### src/rtl/regfile_wb_arbiter_if.sv
// rtl/regfile_wb_arbiter_if.sv - write-back, issue and register-file port bundle for regfile_wb_arbiter
interface regfile_wb_arbiter_if;
    logic        AValid;
    logic [4:0]  ARd;
    logic [31:0] AData;
    logic        AReady;
    logic        MValid;
    logic [4:0]  MRd;
    logic [31:0] MData;
    logic        MReady;
    logic        IssueValid;
    logic [4:0]  IssueRs1;
    logic [4:0]  IssueRs2;
    logic [4:0]  IssueRd;
    logic        IssueWritesRd;
    logic        Stall;
    logic        RegWr;
    logic [4:0]  RD;
    logic [31:0] WData;
    logic [31:0] Pending;

    modport master (
        output AValid, ARd, AData, MValid, MRd, MData,
               IssueValid, IssueRs1, IssueRs2, IssueRd, IssueWritesRd,
        input  AReady, MReady, Stall, RegWr, RD, WData, Pending
    );

    modport slave (
        input  AValid, ARd, AData, MValid, MRd, MData,
               IssueValid, IssueRs1, IssueRs2, IssueRd, IssueWritesRd,
        output AReady, MReady, Stall, RegWr, RD, WData, Pending
    );
endinterface

### src/rtl/regfile_wb_arbiter.sv
// rtl/regfile_wb_arbiter.sv - write-back arbiter and RAW/WAW scoreboard for the 32x32 register file
module regfile_wb_arbiter #(
    parameter int STARVE_LIMIT = 3
) (
    input logic                 Clk,
    input logic                 Reset_n,
    regfile_wb_arbiter_if.slave bus
);
    localparam logic [3:0] LIMIT = 4'(STARVE_LIMIT);

    logic [3:0]  starve_cnt;
    logic        a_prio;
    logic        a_ready;
    logic        m_ready;
    logic        any_acc;
    logic [4:0]  win_rd;
    logic [31:0] win_data;
    logic        stall;
    logic        issue_acc;
    logic        reg_wr_q;
    logic [4:0]  rd_q;
    logic [31:0] wdata_q;
    logic [31:0] pending_q;
    logic [31:0] pending_d;
    logic [31:0] set_mask;
    logic [31:0] clr_mask;

    // Readies and Stall are forced low while reset is held, independent of the clock.
    always_comb begin
        a_prio   = (starve_cnt == LIMIT);
        a_ready  = Reset_n & bus.AValid & (a_prio | ~bus.MValid);
        m_ready  = Reset_n & bus.MValid & ~a_ready;
        any_acc  = a_ready | m_ready;
        win_rd   = a_ready ? bus.ARd : bus.MRd;
        win_data = a_ready ? bus.AData : bus.MData;

        stall = Reset_n & bus.IssueValid &
                (pending_q[bus.IssueRs1] | pending_q[bus.IssueRs2] |
                 (bus.IssueWritesRd & pending_q[bus.IssueRd]));
        issue_acc = bus.IssueValid & ~stall & bus.IssueWritesRd & (bus.IssueRd != 5'd0);

        set_mask = issue_acc ? (32'd1 << bus.IssueRd) : 32'd0;
        clr_mask = reg_wr_q ? (32'd1 << rd_q) : 32'd0;
        // Set is applied after clear so a same-edge collision leaves the bit set.
        pending_d = ((pending_q & ~clr_mask) | set_mask) & ~32'd1;
    end

    always_ff @(posedge Clk or negedge Reset_n) begin
        if (!Reset_n) begin
            starve_cnt <= 4'd0;
        end else if (!bus.AValid || a_ready) begin
            starve_cnt <= 4'd0;
        end else if (starve_cnt != LIMIT) begin
            starve_cnt <= starve_cnt + 4'd1;
        end
    end

    always_ff @(posedge Clk or negedge Reset_n) begin
        if (!Reset_n) begin
            reg_wr_q <= 1'b0;
            rd_q     <= 5'd0;
            wdata_q  <= 32'd0;
        end else if (any_acc) begin
            reg_wr_q <= (win_rd != 5'd0);
            rd_q     <= win_rd;
            wdata_q  <= win_data;
        end else begin
            reg_wr_q <= 1'b0;
        end
    end

    always_ff @(posedge Clk or negedge Reset_n) begin
        if (!Reset_n) begin
            pending_q <= 32'd0;
        end else begin
            pending_q <= pending_d;
        end
    end

    assign bus.AReady  = a_ready;
    assign bus.MReady  = m_ready;
    assign bus.Stall   = stall;
    assign bus.RegWr   = reg_wr_q;
    assign bus.RD      = rd_q;
    assign bus.WData   = wdata_q;
    assign bus.Pending = pending_q;
endmodule

### src/flat_wrapper.sv
// flat-port wrapper written by rule: the top's interface ports become plain ports
module regfile_wb_arbiter_flat 
#(
    parameter int STARVE_LIMIT = 3
)
  (Clk, Reset_n, bus_AValid, bus_ARd, bus_AData, bus_MValid, bus_MRd, bus_MData, bus_IssueValid, bus_IssueRs1, bus_IssueRs2, bus_IssueRd, bus_IssueWritesRd, bus_AReady, bus_MReady, bus_Stall, bus_RegWr, bus_RD, bus_WData, bus_Pending);
  regfile_wb_arbiter_if bus_i ();
  input logic Clk;
  input logic Reset_n;
  input wire logic [$bits(bus_i.AValid)-1:0] bus_AValid;
  input wire logic [$bits(bus_i.ARd)-1:0] bus_ARd;
  input wire logic [$bits(bus_i.AData)-1:0] bus_AData;
  input wire logic [$bits(bus_i.MValid)-1:0] bus_MValid;
  input wire logic [$bits(bus_i.MRd)-1:0] bus_MRd;
  input wire logic [$bits(bus_i.MData)-1:0] bus_MData;
  input wire logic [$bits(bus_i.IssueValid)-1:0] bus_IssueValid;
  input wire logic [$bits(bus_i.IssueRs1)-1:0] bus_IssueRs1;
  input wire logic [$bits(bus_i.IssueRs2)-1:0] bus_IssueRs2;
  input wire logic [$bits(bus_i.IssueRd)-1:0] bus_IssueRd;
  input wire logic [$bits(bus_i.IssueWritesRd)-1:0] bus_IssueWritesRd;
  output wire logic [$bits(bus_i.AReady)-1:0] bus_AReady;
  output wire logic [$bits(bus_i.MReady)-1:0] bus_MReady;
  output wire logic [$bits(bus_i.Stall)-1:0] bus_Stall;
  output wire logic [$bits(bus_i.RegWr)-1:0] bus_RegWr;
  output wire logic [$bits(bus_i.RD)-1:0] bus_RD;
  output wire logic [$bits(bus_i.WData)-1:0] bus_WData;
  output wire logic [$bits(bus_i.Pending)-1:0] bus_Pending;
  assign bus_i.AValid = bus_AValid;
  assign bus_i.ARd = bus_ARd;
  assign bus_i.AData = bus_AData;
  assign bus_i.MValid = bus_MValid;
  assign bus_i.MRd = bus_MRd;
  assign bus_i.MData = bus_MData;
  assign bus_i.IssueValid = bus_IssueValid;
  assign bus_i.IssueRs1 = bus_IssueRs1;
  assign bus_i.IssueRs2 = bus_IssueRs2;
  assign bus_i.IssueRd = bus_IssueRd;
  assign bus_i.IssueWritesRd = bus_IssueWritesRd;
  assign bus_AReady = bus_i.AReady;
  assign bus_MReady = bus_i.MReady;
  assign bus_Stall = bus_i.Stall;
  assign bus_RegWr = bus_i.RegWr;
  assign bus_RD = bus_i.RD;
  assign bus_WData = bus_i.WData;
  assign bus_Pending = bus_i.Pending;
  regfile_wb_arbiter #(.STARVE_LIMIT(STARVE_LIMIT)) u_core (.Clk(Clk), .Reset_n(Reset_n), .bus(bus_i));
endmodule
### config.mk
export PLATFORM = asap7
export DESIGN_NAME = regfile_wb_arbiter_flat
export DESIGN_NICKNAME = d
export VERILOG_FILES = /design/src/rtl/regfile_wb_arbiter_if.sv /design/src/rtl/regfile_wb_arbiter.sv /design/src/flat_wrapper.sv
export SDC_FILE = /design/constraint.sdc
export NUM_CORES = 1
export LEC_CHECK = 0
export BUFFER_PORTS_ARGS = -buffer_cell BUFx2_ASAP7_75t_R
export CAP_MARGIN = 20
export CORE_ASPECT_RATIO = 1.25
export CORE_UTILIZATION = 54
export CORNER = BC
export DETAILED_ROUTE_END_ITERATION = 12
export PLACE_DENSITY = 0.89
export SLEW_MARGIN = 0
export SYNTH_ARGS = -nofsm -noshare
export SYNTH_HDL_FRONTEND = slang
export SYNTH_SLANG_ARGS = --single-unit
### constraint.sdc
# times in ps, capacitances in fF
create_clock -name Clk -period 330 [get_ports Clk]
set_input_delay 33 -clock Clk [delete_from_list [all_inputs] [get_ports Clk]]
set_output_delay 33 -clock Clk [all_outputs]
set_load 2 [all_outputs]
* After elaboration in Yosys (flattened, before gate mapping)
Index checks and enable logic that the tools add are counted.
** Cells by class
- Add/subtract/negate cells :: 1
- Magnitude comparators :: 3
- Equal/unequal tests :: 2
- Shift operators :: 2
- Mux-type cells :: 13
- Bitwise logic cells :: 20
- Reductions and logical operators :: 5
** Operators with widths (number)
- $mux W32 :: 3
- $shl A1 B5 Y32 const A :: 2
- $and A32 B32 Y32 :: 1
- $not A32 Y32 :: 1
- $or A32 B32 Y32 :: 1
- $lt A5 B6 Y1 const B :: 3
- $bmux W1 S5 :: 3
- $and A1 B1 Y1 :: 10
- $reduce_bool A5 Y1 :: 2
- $mux W4 :: 2
- $mux W5 :: 1
- $add A4 B1 Y4 const B :: 1
- $eq A4 B2 Y1 const B :: 1
- $mux W1 :: 4
- $ne A4 B2 Y1 const B :: 1
- $or A1 B1 Y1 :: 4
- $not A1 Y1 :: 3
- $reduce_bool A2 Y1 :: 1
- $logic_not A1 Y1 :: 1
- $logic_or A1 B1 Y1 :: 1
** Storage, ports and cells
- Bits in registers :: 73

* Longest topological paths before layout
Gate-level depths: netlist (run 1).
- Word-level depth :: 11
- Mapped depth :: 12

* Worst setup path after synthesis (run 1)
OpenSTA, ideal clock, no wires.
- Path kind :: in2reg
- From :: in bus_IssueRd[0]
- To :: reg u_core.pending_q[26], in the netlist u_core.bus.Pending[26]
- Setup time :: 14.9 ps
- Data arrival time :: 261.9 ps
- Required time :: 315.1 ps
- Setup slack :: 53.3 ps
- Cell stages on the path :: 11
- Cells stage by stage :: BUFx6f > BUFx12f > NAND2x1 > OA211x2 > OR4x1 > OA211x2 > OA221x2 > OR4x1 > AOI211x1 > BUFx3 > AO32x2
** Between the ends
- Word-level cells in the longest chain between the ends :: 11
- Elaborated cells on any way between the ends :: 13
- Classes of those cells :: shift: 1; mux: 3; bitwise: 8; reduce/logical: 1
** RTL lines
- start: declaration :: RTL line flat_wrapper.sv:19 : input wire logic [$bits(bus_i.IssueRd)-1:0] bus_IssueRd;
- $bmux W1 S5 :: RTL line regfile_wb_arbiter.sv:39 : (bus.IssueWritesRd & pending_q[bus.IssueRd]));
- $mux W1 (not written as such) :: RTL line regfile_wb_arbiter.sv:39
- $and A1 B1 Y1 :: RTL line regfile_wb_arbiter.sv:39
- $or A1 B1 Y1 :: RTL line regfile_wb_arbiter.sv:38 : (pending_q[bus.IssueRs1] | pending_q[bus.IssueRs2] |
- $and A1 B1 Y1 :: RTL line regfile_wb_arbiter.sv:37 : stall = Reset_n & bus.IssueValid &
- $not A1 Y1 :: RTL line regfile_wb_arbiter.sv:40 : issue_acc = bus.IssueValid & ~stall & bus.IssueWritesRd & (bus.IssueRd != 5'd0);
- $and A1 B1 Y1 (3 in series) :: RTL line regfile_wb_arbiter.sv:40
- $mux W32 * :: RTL line regfile_wb_arbiter.sv:42 : set_mask = issue_acc ? (32'd1 << bus.IssueRd) : 32'd0;
- $or A32 B32 Y32 * :: RTL line regfile_wb_arbiter.sv:45 : pending_d = ((pending_q & ~clr_mask) | set_mask) & ~32'd1;
- named net u_core.pending_d[26] :: RTL line regfile_wb_arbiter.sv:24 : logic [31:0] pending_d;
- end signal: assignment :: RTL line regfile_wb_arbiter.sv:76 : pending_q <= pending_d;
- end: declaration :: RTL line regfile_wb_arbiter.sv:23 : logic [31:0] pending_q;
The timed path passes the listed nets; every way through them passes the cells marked *. The select of a mux whose other input is x is not followed.
A chain may end at the register's enable or synchronous reset.

* Worst setup path after layout (run 1)
- From :: reg u_core.pending_q[5], in the netlist u_core.bus.Pending[5]
- To :: out bus_Stall
** Between the ends
- Word-level cells in the longest chain between the ends :: 5
- Elaborated cells on any way between the ends :: 10
- Classes of those cells :: mux: 6; bitwise: 4
** RTL lines
- $bmux W1 S5, on equally long branches :: RTL line regfile_wb_arbiter.sv:38, regfile_wb_arbiter.sv:39
- $mux W1, on equally long branches :: RTL line regfile_wb_arbiter.sv:38, regfile_wb_arbiter.sv:39
- $or A1 B1 Y1 or $and A1 B1 Y1 (tied branches) :: RTL line regfile_wb_arbiter.sv:38, regfile_wb_arbiter.sv:39
- $or A1 B1 Y1 * :: RTL line regfile_wb_arbiter.sv:38
- $and A1 B1 Y1 * :: RTL line regfile_wb_arbiter.sv:37
- end: declaration :: RTL line flat_wrapper.sv:23 : output wire logic [$bits(bus_i.Stall)-1:0] bus_Stall;
Every way passes the cells marked *; elsewhere a longest branch is shown, timed or not. The select of a mux whose other input is x is not followed.

==> flow_metrics.env, run 1 <==
export IMPL_outcome="finished clean"
export IMPL_m2Wirelength_um=524
export IMPL_die_area_um2=189.8
export IMPL_dp_cells=916
export IMPL_pin_count=168
export IMPL_hp_class="in2async"
export IMPL_criticalPathCategory="reg2out"
export IMPL_synth_largest_area_cell="DFFASRHQNx1"
export IMPL_core_area_um2=135.8
export IMPL_diodes=0
export IMPL_power_total_mw=1.273
export IMPL_drt_first_pass_iters=4
export IMPL_crit_fanout=5
export IMPL_slew_headroom_pct=55.46
export IMPL_ys_seq_elements=73
export IMPL_routed_via_count=6353
export IMPL_gr_usage_all_layers_pct=11.69
export IMPL_grt_first_pass_wirelength_um=2817
export IMPL_irDropWorstVdd_v=0.005046
export IMPL_area_growth_pct=23.50
export IMPL_rsz0062_at_grt="false"
export IMPL_routed_wl_um=1804
export IMPL_die_h_um=15.15
export IMPL_cp_required_ps=297
export IMPL_vias_per_cell=6.809
export IMPL_cts_buffers=9
export IMPL_grt_max_degree=79
export IMPL_gp_congestion=0.5825
export IMPL_h_tree_depth=3
export IMPL_cts_clk_slew_worst_paths_ps=18
export IMPL_nFillCells=724
export IMPL_worstPathArrival_ps=287
export IMPL_row_count=48
export IMPL_layout_drive_gt1_share_pct=36.68
export IMPL_dp_slack_ps=31.16
export IMPL_finalSetupTns_ps=0
export IMPL_cts_sinks=73
export IMPL_final_cells=933
export IMPL_yosysWarningCount=1
export IMPL_report_final_slew_viol_count=0
export IMPL_cap_violations=0
export IMPL_finClkSkew_ps=3.181
export IMPL_finish_net_count=927
export IMPL_finalCritPeriodShare_pct=97.07
export IMPL_cts_resized=0
export IMPL_worst_slack_ps=9.669
export IMPL_clock_path_buffers=2
export IMPL_hold_viol=0
export IMPL_syn_inst=612
export IMPL_synth_seq_area_share_pct=37.02
export IMPL_postCtsHoldBufs=0
export IMPL_cts_setup_buffers=0
export IMPL_ant_nets=0
export IMPL_port_buffers=166
export IMPL_synthTopCellsByArea="DFFASRHQNx1 (37%), NAND2x1 (12%), OA211x2 (12%)"
export IMPL_cts_root_buf="BUFx4"
export IMPL_ys_flop_type="DFFASRHQNx1"
export IMPL_overflow=0
export IMPL_cp_end_kind="primary output"
export IMPL_worst_slew_pin_slew_ps=142.5
export IMPL_die_w_um=12.52
export IMPL_drc=0
export IMPL_wl_m3_um=912
export IMPL_syn_avg_cell_area_um2=0.1221
export IMPL_async_flop_share_pct=100.0
export IMPL_drt_iter0_drc=133
export IMPL_leakage_nw=46.35
export IMPL_maxClockFrequency_mhz=3122
export IMPL_yosys_area_top_type_share_pct=37.02
export IMPL_final_core_util_pct=68.00
export IMPL_timing_final_crit_period_ps=320.3
export IMPL_powerDensity_nw_per_um2=13790
export IMPL_wl_per_cell_um=1.934
export IMPL_netlist_area_um2=74.75
export IMPL_ys_types=29
export IMPL_initial_utilization_pct=55.06
export IMPL_cts_tree="done"
export IMPL_dpl_hpwl_um=1448
export IMPL_clkLatencyLatePin_ps=47
export IMPL_setup_violations=0
export IMPL_grt_pass1_vias=5804
export IMPL_route_m4_wl_um=296
export IMPL_start_kind="flop"
## registers in the layout, summed over array words and instances, names as in the netlist
| register | count |
|---|---|
| u_core.bus.Pending | 31 |
| u_core.bus.WData | 32 |
| u_core.bus.RD | 5 |
| u_core.starve_cnt | 4 |
| u_core.bus.RegWr | 1 |
## critical path: stages (launching register included)
cell,delay (ps)
DFFASRHQNx1,59
NAND2x1,8
OA211x2,26
OR4x1,25
OA211x2,27
OA221x2,27
OR4x1,32
AND2x2,19
BUFx2,15
## per-stage QoR
| step | hold slack [ps] | cell area, um^2 |
|---|---|---|
| after floorplan | 16.10 | 77.90 |
| after global placement | 39.14 | 90.37 |
| after detailed placement | 39.32 | 90.37 |
| after CTS | 0.7506 | 92.25 |
| after global routing | 7.939 | 92.32 |
| final | 4.756 | 92.32 |
## final cells by class
cell class / count / area (um^2) / share of cell area (%)
multi-input combinational: 374 / 38.21 / 41.39
sequential: 73 / 27.67 / 29.97
timing repair buffer: 176 / 13.08 / 14.17
inverter: 124 / 5.438 / 5.891
tie: 74 / 3.237 / 3.506
tap: 96 / 2.799 / 3.032
clock buffer: 13 / 1.633 / 1.769
clock inverter: 3 / 0.2479 / 0.2685
## layout by cell type (no fill, tap or decap)
master,Yosys,final
XOR2x2,1,1
OR4x1,5,5
INVx5,0,1
NAND2x2,0,1
BUFx8,0,1
AND2x2,15,15
AO32x1,7,7
BUFx12,0,2
AO211x2,1,1
AND3x1,26,26
NOR2x1,6,6
BUFx6f,2,2
AOI21x1,38,38
OA21x2,9,9
AOI211x1,2,2
DFFASRHQNx1,73,73
NAND2x1,105,104
AO32x2,10,10
AO21x1,31,31
INVx3,0,2
TIELOx1,1,1
BUFx4,0,9
OA211x2,75,75
OR5x1,2,2
BUFx2,33,168
BUFx3,2,7
INVx1,123,123
OA221x2,1,1
OR3x1,18,18
OAI21x1,18,18
OR2x2,1,1
INVx2,1,1
AO221x1,3,3
TIEHIx1,1,73
## power breakdown
group | switching (mW) | total, mW | internal (mW)
Sequential | 0.0942 | 0.493 | 0.399
Combinational | 0.276 | 0.533 | 0.257
Clock | 0.118 | 0.247 | 0.128
## kinds of logic (layout without fill, tap and decap cells)
kind of cell / count (synthesis) / in the layout / share of synthesized area (%)
compound gates: 195 / 195 / 29.82
simple gates: 178 / 178 / 21.01
buf+inv: 163 / 316 / 11.82
flops: 73 / 73 / 37.02
other cells: 2 / 74 / 0.1170
xor+xnor: 1 / 1 / 0.2146
## metal layers
layer	vias up	part of all wire [%]	GRT usage [%]
M6	0	0	0
M7	-	0	0
M2	3285	29	23.16
M1	2415	-	-
M5	0	3.9	3.708
M4	78	16	5.834
M3	575	51	24.43
## cells in the mapped netlist, drive strengths merged (2+ instances only)
library cell,number
NOR2,6
AOI211,2
OA21,9
AND2,15
OR3,18
INV,124
AO21,31
OR4,5
AND3,26
DFFASRHQN,73
NAND2,105
AO221,3
OA211,75
OAI21,18
AO32,17
BUF,39
OR5,2
AOI21,38
## worst paths after layout
check	endpoint	slack, ps	start	cells past startpoint
setup / recovery	bus_Stall	10	u_core.bus.Pending[5]	8
setup reg to reg	u_core.bus.Pending[29]	38	u_core.bus.Pending[5]	8
hold reg to reg	u_core.bus.WData[13]	39	u_core.bus.WData[13]	1
hold / removal	u_core.starve_cnt[0]	5	Reset_n	2
max in group asynchronous	u_core.bus.WData[10]	287	Reset_n	2
min in group Clk	u_core.bus.Pending[23]	10	bus_IssueRd[3]	3
Note: power is estimated with default switching activity, not from simulation.
==> inputs of run 2 (changes only) <==
--- a/config.mk
+++ b/config.mk
@@ -8,10 +8,11 @@
 export BUFFER_PORTS_ARGS = -buffer_cell BUFx2_ASAP7_75t_R
 export CAP_MARGIN = 20
 export CORE_ASPECT_RATIO = 1.25
-export CORE_UTILIZATION = 54
+export CORE_UTILIZATION = 55
 export CORNER = BC
+export CTS_BUF_LIST = BUFx4_ASAP7_75t_R
 export DETAILED_ROUTE_END_ITERATION = 12
-export PLACE_DENSITY = 0.89
+export PLACE_DENSITY = 0.9
 export SLEW_MARGIN = 0
 export SYNTH_ARGS = -nofsm -noshare
 export SYNTH_HDL_FRONTEND = slang
==> run 2 against run 1 <==
Compared with the run above:
- fmax increased by 0.48%
- critical endpoint unchanged
- combinational power barely moved
- cell area shrank 0.73%
- critical path depth unchanged
- register-to-register slack improved by 3 ps
- sequential power is essentially flat
- power decreased by 3.9%
- count of clock-buffer cells in the layout is 2 lower
- routed wire length increased by 2.2%
- die area shrank 1.6%
- critical path type unchanged
==> flow_metrics.env, run 2 (synthesized netlist as in run 1, its figures left out) <==
export IMPL_dp_slack_ps=30.63
export IMPL_timing_final_crit_period_ps=318.8
export IMPL_cts_setup_buffers=0
export IMPL_placed_area_um2=90.19
export IMPL_clkLatencyLatePin_ps=46
export IMPL_cts_sinks=73
export IMPL_largest_register_ffs=32
export IMPL_clock_path_buffers=2
export IMPL_r2r_end="u_core.bus.Pending[31]"
export IMPL_maxClockFrequency_mhz=3137
export IMPL_port_buffers=166
export IMPL_swShare_pct=39.46
export IMPL_grt_first_pass_wirelength_um=2904
export IMPL_drt_iter0_drc=125
export IMPL_intPower_mw=0.7404
export IMPL_hold_ws_ps=3.456
export IMPL_worstPathArrival_ps=286
export IMPL_layout_drive_gt1_share_pct=36.45
export IMPL_wl_m3_um=947
export IMPL_hp_class="in2reg"
export IMPL_final_cells=928
export IMPL_ant_nets=0
export IMPL_worst_slew_pin_slew_ps=155.3
export IMPL_r2r_start="u_core.bus.Pending[5]"
export IMPL_pwr_share_comb_pct=43.8
export IMPL_final_core_util_pct=69.66
export IMPL_setup_violations=0
export IMPL_highest_layer="M5"
export IMPL_crit_family="simple AND/OR/NAND/NOR gates"
export IMPL_leakage_nw=45.78
export IMPL_gr_usage_all_layers_pct=12.01
export IMPL_cts_root_buf="BUFx4"
export IMPL_layout_common_cells="BUFx2 (167), INVx1 (123), NAND2x1 (104)"
export IMPL_dp_cells=912
export IMPL_critPathBufInv=1
export IMPL_cpPeakStageDelay_ps=61
export IMPL_route_m4_wl_um=292
export IMPL_power_total_mw=1.223
export IMPL_pin_count=168
export IMPL_cp_end_kind="primary output"
export IMPL_die_h_um=15.03
export IMPL_cts_clk_slew_worst_paths_ps=17
export IMPL_dpl_hpwl_um=1502
export IMPL_rr_worst_depth=8
export IMPL_drc=0
export IMPL_powerDensity_nw_per_um2=13350
export IMPL_vias_per_cell=7.016
export IMPL_irDropWorstVdd_v=0.005561
export IMPL_grt_pass1_vias=5901
export IMPL_rsz0062_at_grt="false"
export IMPL_hold_path_endpoint="u_core.starve_cnt[2]"
export IMPL_routed_via_count=6511
export IMPL_postLayoutCellArea_um2=91.65
export IMPL_m2Wirelength_um=528
export IMPL_core_area_um2=131.6
export IMPL_die_w_um=12.43
export IMPL_finalCritPeriodShare_pct=96.60
export IMPL_cap_violations=0
export IMPL_crit_fanout=5
export IMPL_start_kind="flop"
export IMPL_final_common_cell="BUFx2"
export IMPL_area_growth_pct=22.61
export IMPL_holdPathStages=2
export IMPL_gp_congestion=0.6011
export IMPL_p_switching_mw=0.4827
export IMPL_p_seq_share_pct=40.3
export IMPL_outcome="finished clean"
export IMPL_grt_max_degree=76
export IMPL_report_final_slew_viol_count=0
export IMPL_die_area_um2=186.8
export IMPL_initial_utilization_pct=56.82
export IMPL_finClkSkew_ps=3.274
export IMPL_cts_resized=0
export IMPL_routed_wl_um=1843
export IMPL_cp_cell_sequence="NAND2x1 > OA211x2 > OR4x1 > OA211x2 > OA221x2 > OR4x1 > AND2x2 > BUFx2"
export IMPL_finalSetupTns_ps=0
export IMPL_cts_tree="done"
export IMPL_r2r_slack_ps=41
export IMPL_postCtsHoldBufs=1
export IMPL_drt_first_pass_iters=4
export IMPL_criticalPathCategory="reg2out"
export IMPL_row_count=47
export IMPL_h_tree_depth=3
export IMPL_power_frac_clock_pct=15.9
export IMPL_cp_required_ps=297
export IMPL_diodes=0
export IMPL_overflow=0
export IMPL_finish_net_count=925
export IMPL_hold_viol=0
export IMPL_cp_slowest_cell="DFFASRHQNx1"
export IMPL_worst_slack_ps=11.21
export IMPL_slew_headroom_pct=51.46
export IMPL_min_from="bus_AValid"
export IMPL_wl_per_cell_um=1.986
export IMPL_cts_buffers=9
[run 2: changes by cell type in the layout (fill, tap and decap cells not counted), sizes merged]
| cell | change |
|---|---|
| BUF | -4 |
| INV | +1 |
[run 2: how the worst max path moves through the flow]
stage                          startpoint                     end  cells past startpoint  slack (ps)
floorplan                  bus_IssueRd[0]  u_core.bus.Pending[26]                     11          53
global placement           bus_IssueRd[0]  u_core.bus.Pending[13]                     10          37
detailed placement         bus_IssueRd[0]   u_core.bus.Pending[5]                     10          31
CTS                 u_core.bus.Pending[5]               bus_Stall                      8          13
global route        u_core.bus.Pending[5]               bus_Stall                      8           4
finish              u_core.bus.Pending[5]               bus_Stall                      8          11
[run 2: layout make-up]
cell class | instances | area, um^2
clock buffers | 11 | 1.123
clock inverters | 4 | 0.2624
fillers | 677 | 39.92
inverters | 124 | 5.438
multi-input cells | 374 | 38.21
flip-flops and latches | 73 | 27.67
well taps | 94 | 2.741
tie cells | 74 | 3.237
repair buffers | 174 | 12.96
[run 2: power by group through the flow]
stage,Sequential [mW],Combinational (mW),Clock (mW)
floorplan,0.480,0.380,0
global placement,0.495,0.526,0
detailed placement,0.497,0.535,0
CTS,0.490,0.536,0.196
global route,0.496,0.561,0.206
finish,0.492,0.536,0.195
[run 2: routing by layer]
layer  GRT usage [%]  vias up
M7                 0        -
M6                 0        0
M5             3.396        0
M4             5.884       93
M3             25.17      592
M2             24.21     3416
M1                 -     2410
==> inputs of run 3 (changes only) <==
--- a/config.mk
+++ b/config.mk
@@ -8,11 +8,11 @@
 export BUFFER_PORTS_ARGS = -buffer_cell BUFx2_ASAP7_75t_R
 export CAP_MARGIN = 20
 export CORE_ASPECT_RATIO = 1.25
-export CORE_UTILIZATION = 55
+export CORE_UTILIZATION = 45
 export CORNER = BC
 export CTS_BUF_LIST = BUFx4_ASAP7_75t_R
 export DETAILED_ROUTE_END_ITERATION = 12
-export PLACE_DENSITY = 0.9
+export PLACE_DENSITY = 0.77
 export SLEW_MARGIN = 0
 export SYNTH_ARGS = -nofsm -noshare
 export SYNTH_HDL_FRONTEND = slang
==> run 3 against run 2 <==
Compared with the run above:
- die area is 19% higher
- first-iteration DRC count increased by 26%
- cell area up 0.46%
==> flow_metrics.env, run 3 (synthesized netlist as in run 1, its figures left out) <==
export IMPL_routed_wl_um=1849
export IMPL_cap_violations=0
export IMPL_ant_nets=0
export IMPL_m4_usage_pct=6.131
export IMPL_cp_required_ps=297
export IMPL_route_m4_wl_um=292
export IMPL_finClkSkew_ps=3.023
export IMPL_routed_via_count=6203
export IMPL_report_final_slew_viol_count=0
export IMPL_rsz0062_at_grt="false"
export IMPL_die_h_um=16.41
export IMPL_leakage_nw=45.83
export IMPL_cts_resized=0
export IMPL_vias_per_cell=6.585
export IMPL_drc=0
export IMPL_largest_register_ffs=32
export IMPL_slew_headroom_pct=56.08
export IMPL_worstPathArrival_ps=287
export IMPL_wl_m3_um=913
export IMPL_cts_tree="done"
export IMPL_final_common_cell="BUFx2"
export IMPL_intPower_mw=0.7343
export IMPL_die_area_um2=222.0
export IMPL_m2_usage_pct=20.85
export IMPL_criticalPathCategory="reg2out"
export IMPL_layout_drive_gt1_share_pct=36.60
export IMPL_wl_per_cell_um=1.963
export IMPL_grt_pass1_vias=5747
export IMPL_initial_utilization_pct=45.63
export IMPL_start_kind="flop"
export IMPL_m2Wirelength_um=584
export IMPL_overflow=0
export IMPL_clock_path_buffers=2
export IMPL_postCtsHoldBufs=0
export IMPL_cts_sinks=73
export IMPL_finalSetupTns_ps=0
export IMPL_setup_violations=0
export IMPL_grt_max_degree=76
export IMPL_busiest_layer="M3"
export IMPL_diodes=0
export IMPL_h_tree_depth=3
export IMPL_drt_iter0_drc=157
export IMPL_cts_root_buf="BUFx4"
export IMPL_outcome="finished clean"
export IMPL_irDropWorstVdd_v=0.002756
export IMPL_p_seq_share_pct=40.5
export IMPL_row_count=53
export IMPL_use_m3_pct=21.33
export IMPL_power_frac_clock_pct=15.6
export IMPL_cts_setup_buffers=0
export IMPL_finalCritPeriodShare_pct=96.84
export IMPL_port_buffers=166
export IMPL_crit_fanout=5
export IMPL_cp_end_kind="primary output"
export IMPL_hold_viol=0
export IMPL_cts_clk_slew_worst_paths_ps=17
export IMPL_final_core_util_pct=56.20
export IMPL_clkLatencyLatePin_ps=47
export IMPL_grt_first_pass_wirelength_um=2899
export IMPL_timing_final_crit_period_ps=319.6
export IMPL_die_w_um=13.53
export IMPL_finish_net_count=927
export IMPL_layout_common_cells="BUFx2 (166), INVx1 (123), NAND2x1 (104)"
export IMPL_dpl_hpwl_um=1493
export IMPL_gr_usage_all_layers_pct=10.36
export IMPL_hp_class="in2reg"
export IMPL_drt_first_pass_iters=4
export IMPL_hold_ws_ps=3.274
export IMPL_maxClockFrequency_mhz=3129
export IMPL_gp_congestion=0.5690
export IMPL_pwr_share_comb_pct=43.9
export IMPL_area_growth_pct=23.17
export IMPL_p_switching_mw=0.4843
export IMPL_core_area_um2=163.8
export IMPL_cts_buffers=9
export IMPL_pin_count=168
export IMPL_swShare_pct=39.74
export IMPL_powerDensity_nw_per_um2=13240
export IMPL_worst_slew_pin_slew_ps=140.6
export IMPL_power_total_mw=1.219
export IMPL_nFillCells=943
-- run 3: cell types whose count changed in the layout (fill, tap and decap cells not counted) --
cell,before,now
BUFx3,4,8
BUFx2,167,166
BUFx4,11,10
BUFx6f,3,2
INVx2,4,5
INVx3,0,1
INVx4,1,0
-- run 3: critical path: stages (launching register included) --
cell	delay, ps
DFFASRHQNx1	60
NAND2x1	9
OA211x2	27
OR4x1	25
OA211x2	26
OA221x2	27
OR4x1	31
AND2x2	19
BUFx2	15
-- run 3: final timing paths --
kind                                  startpoint                      to  slack [ps]  cells past startpoint
max                        u_core.bus.Pending[5]               bus_Stall          10                      8
max in group asynchronous                Reset_n   u_core.bus.Pending[1]         284                      2
min                                   bus_AValid    u_core.starve_cnt[3]           3                      2
max reg2reg                u_core.bus.Pending[5]  u_core.bus.Pending[23]          39                      8
min reg2reg                 u_core.bus.WData[27]    u_core.bus.WData[27]          39                      1
min in group asynchronous                Reset_n    u_core.bus.WData[30]          11                      2
-- run 3: area by class of cell --
| cell class | count | area [um^2] | share of cell area, % |
|---|---|---|---|
| multi-input combinational | 374 | 38.21 | 41.50 |
| inverter | 124 | 5.438 | 5.907 |
| clock inverter | 5 | 0.3062 | 0.3325 |
| timing repair buffer | 176 | 13.09 | 14.22 |
| clock buffer | 10 | 1.021 | 1.108 |
| tap | 106 | 3.091 | 3.357 |
| sequential | 73 | 27.67 | 30.06 |
| tie | 74 | 3.237 | 3.515 |
-- run 3: per-stage QoR --
step	area (um^2)	cells	worst slack (ps)
6_report	92.07	942	10.44
5_1_grt	92.07	942	3.201
4_1_cts	92.07	942	11.17
3_5_place_dp	90.75	927	33.09
3_3_place_gp	90.75	927	35.86
2_1_floorplan	77.90	684	53.26
-- run 3: layer usage --
metal  share of wire, %  vias to the layer above
M2                   32                     3254
M7                    0                        -
M3                   49                      470
M1                    -                     2414
M4                   16                       65
M5                  3.2                        0
M6                    0                        0
-- run 3: power groups by stage --
stage	registers (mW)	clock network (mW)	logic, mW
6_report	0.493	0.190	0.535
3_5_place_dp	0.500	0	0.536
5_1_grt	0.498	0.204	0.562
4_1_cts	0.493	0.193	0.537
2_1_floorplan	0.480	0	0.380
3_3_place_gp	0.499	0	0.532
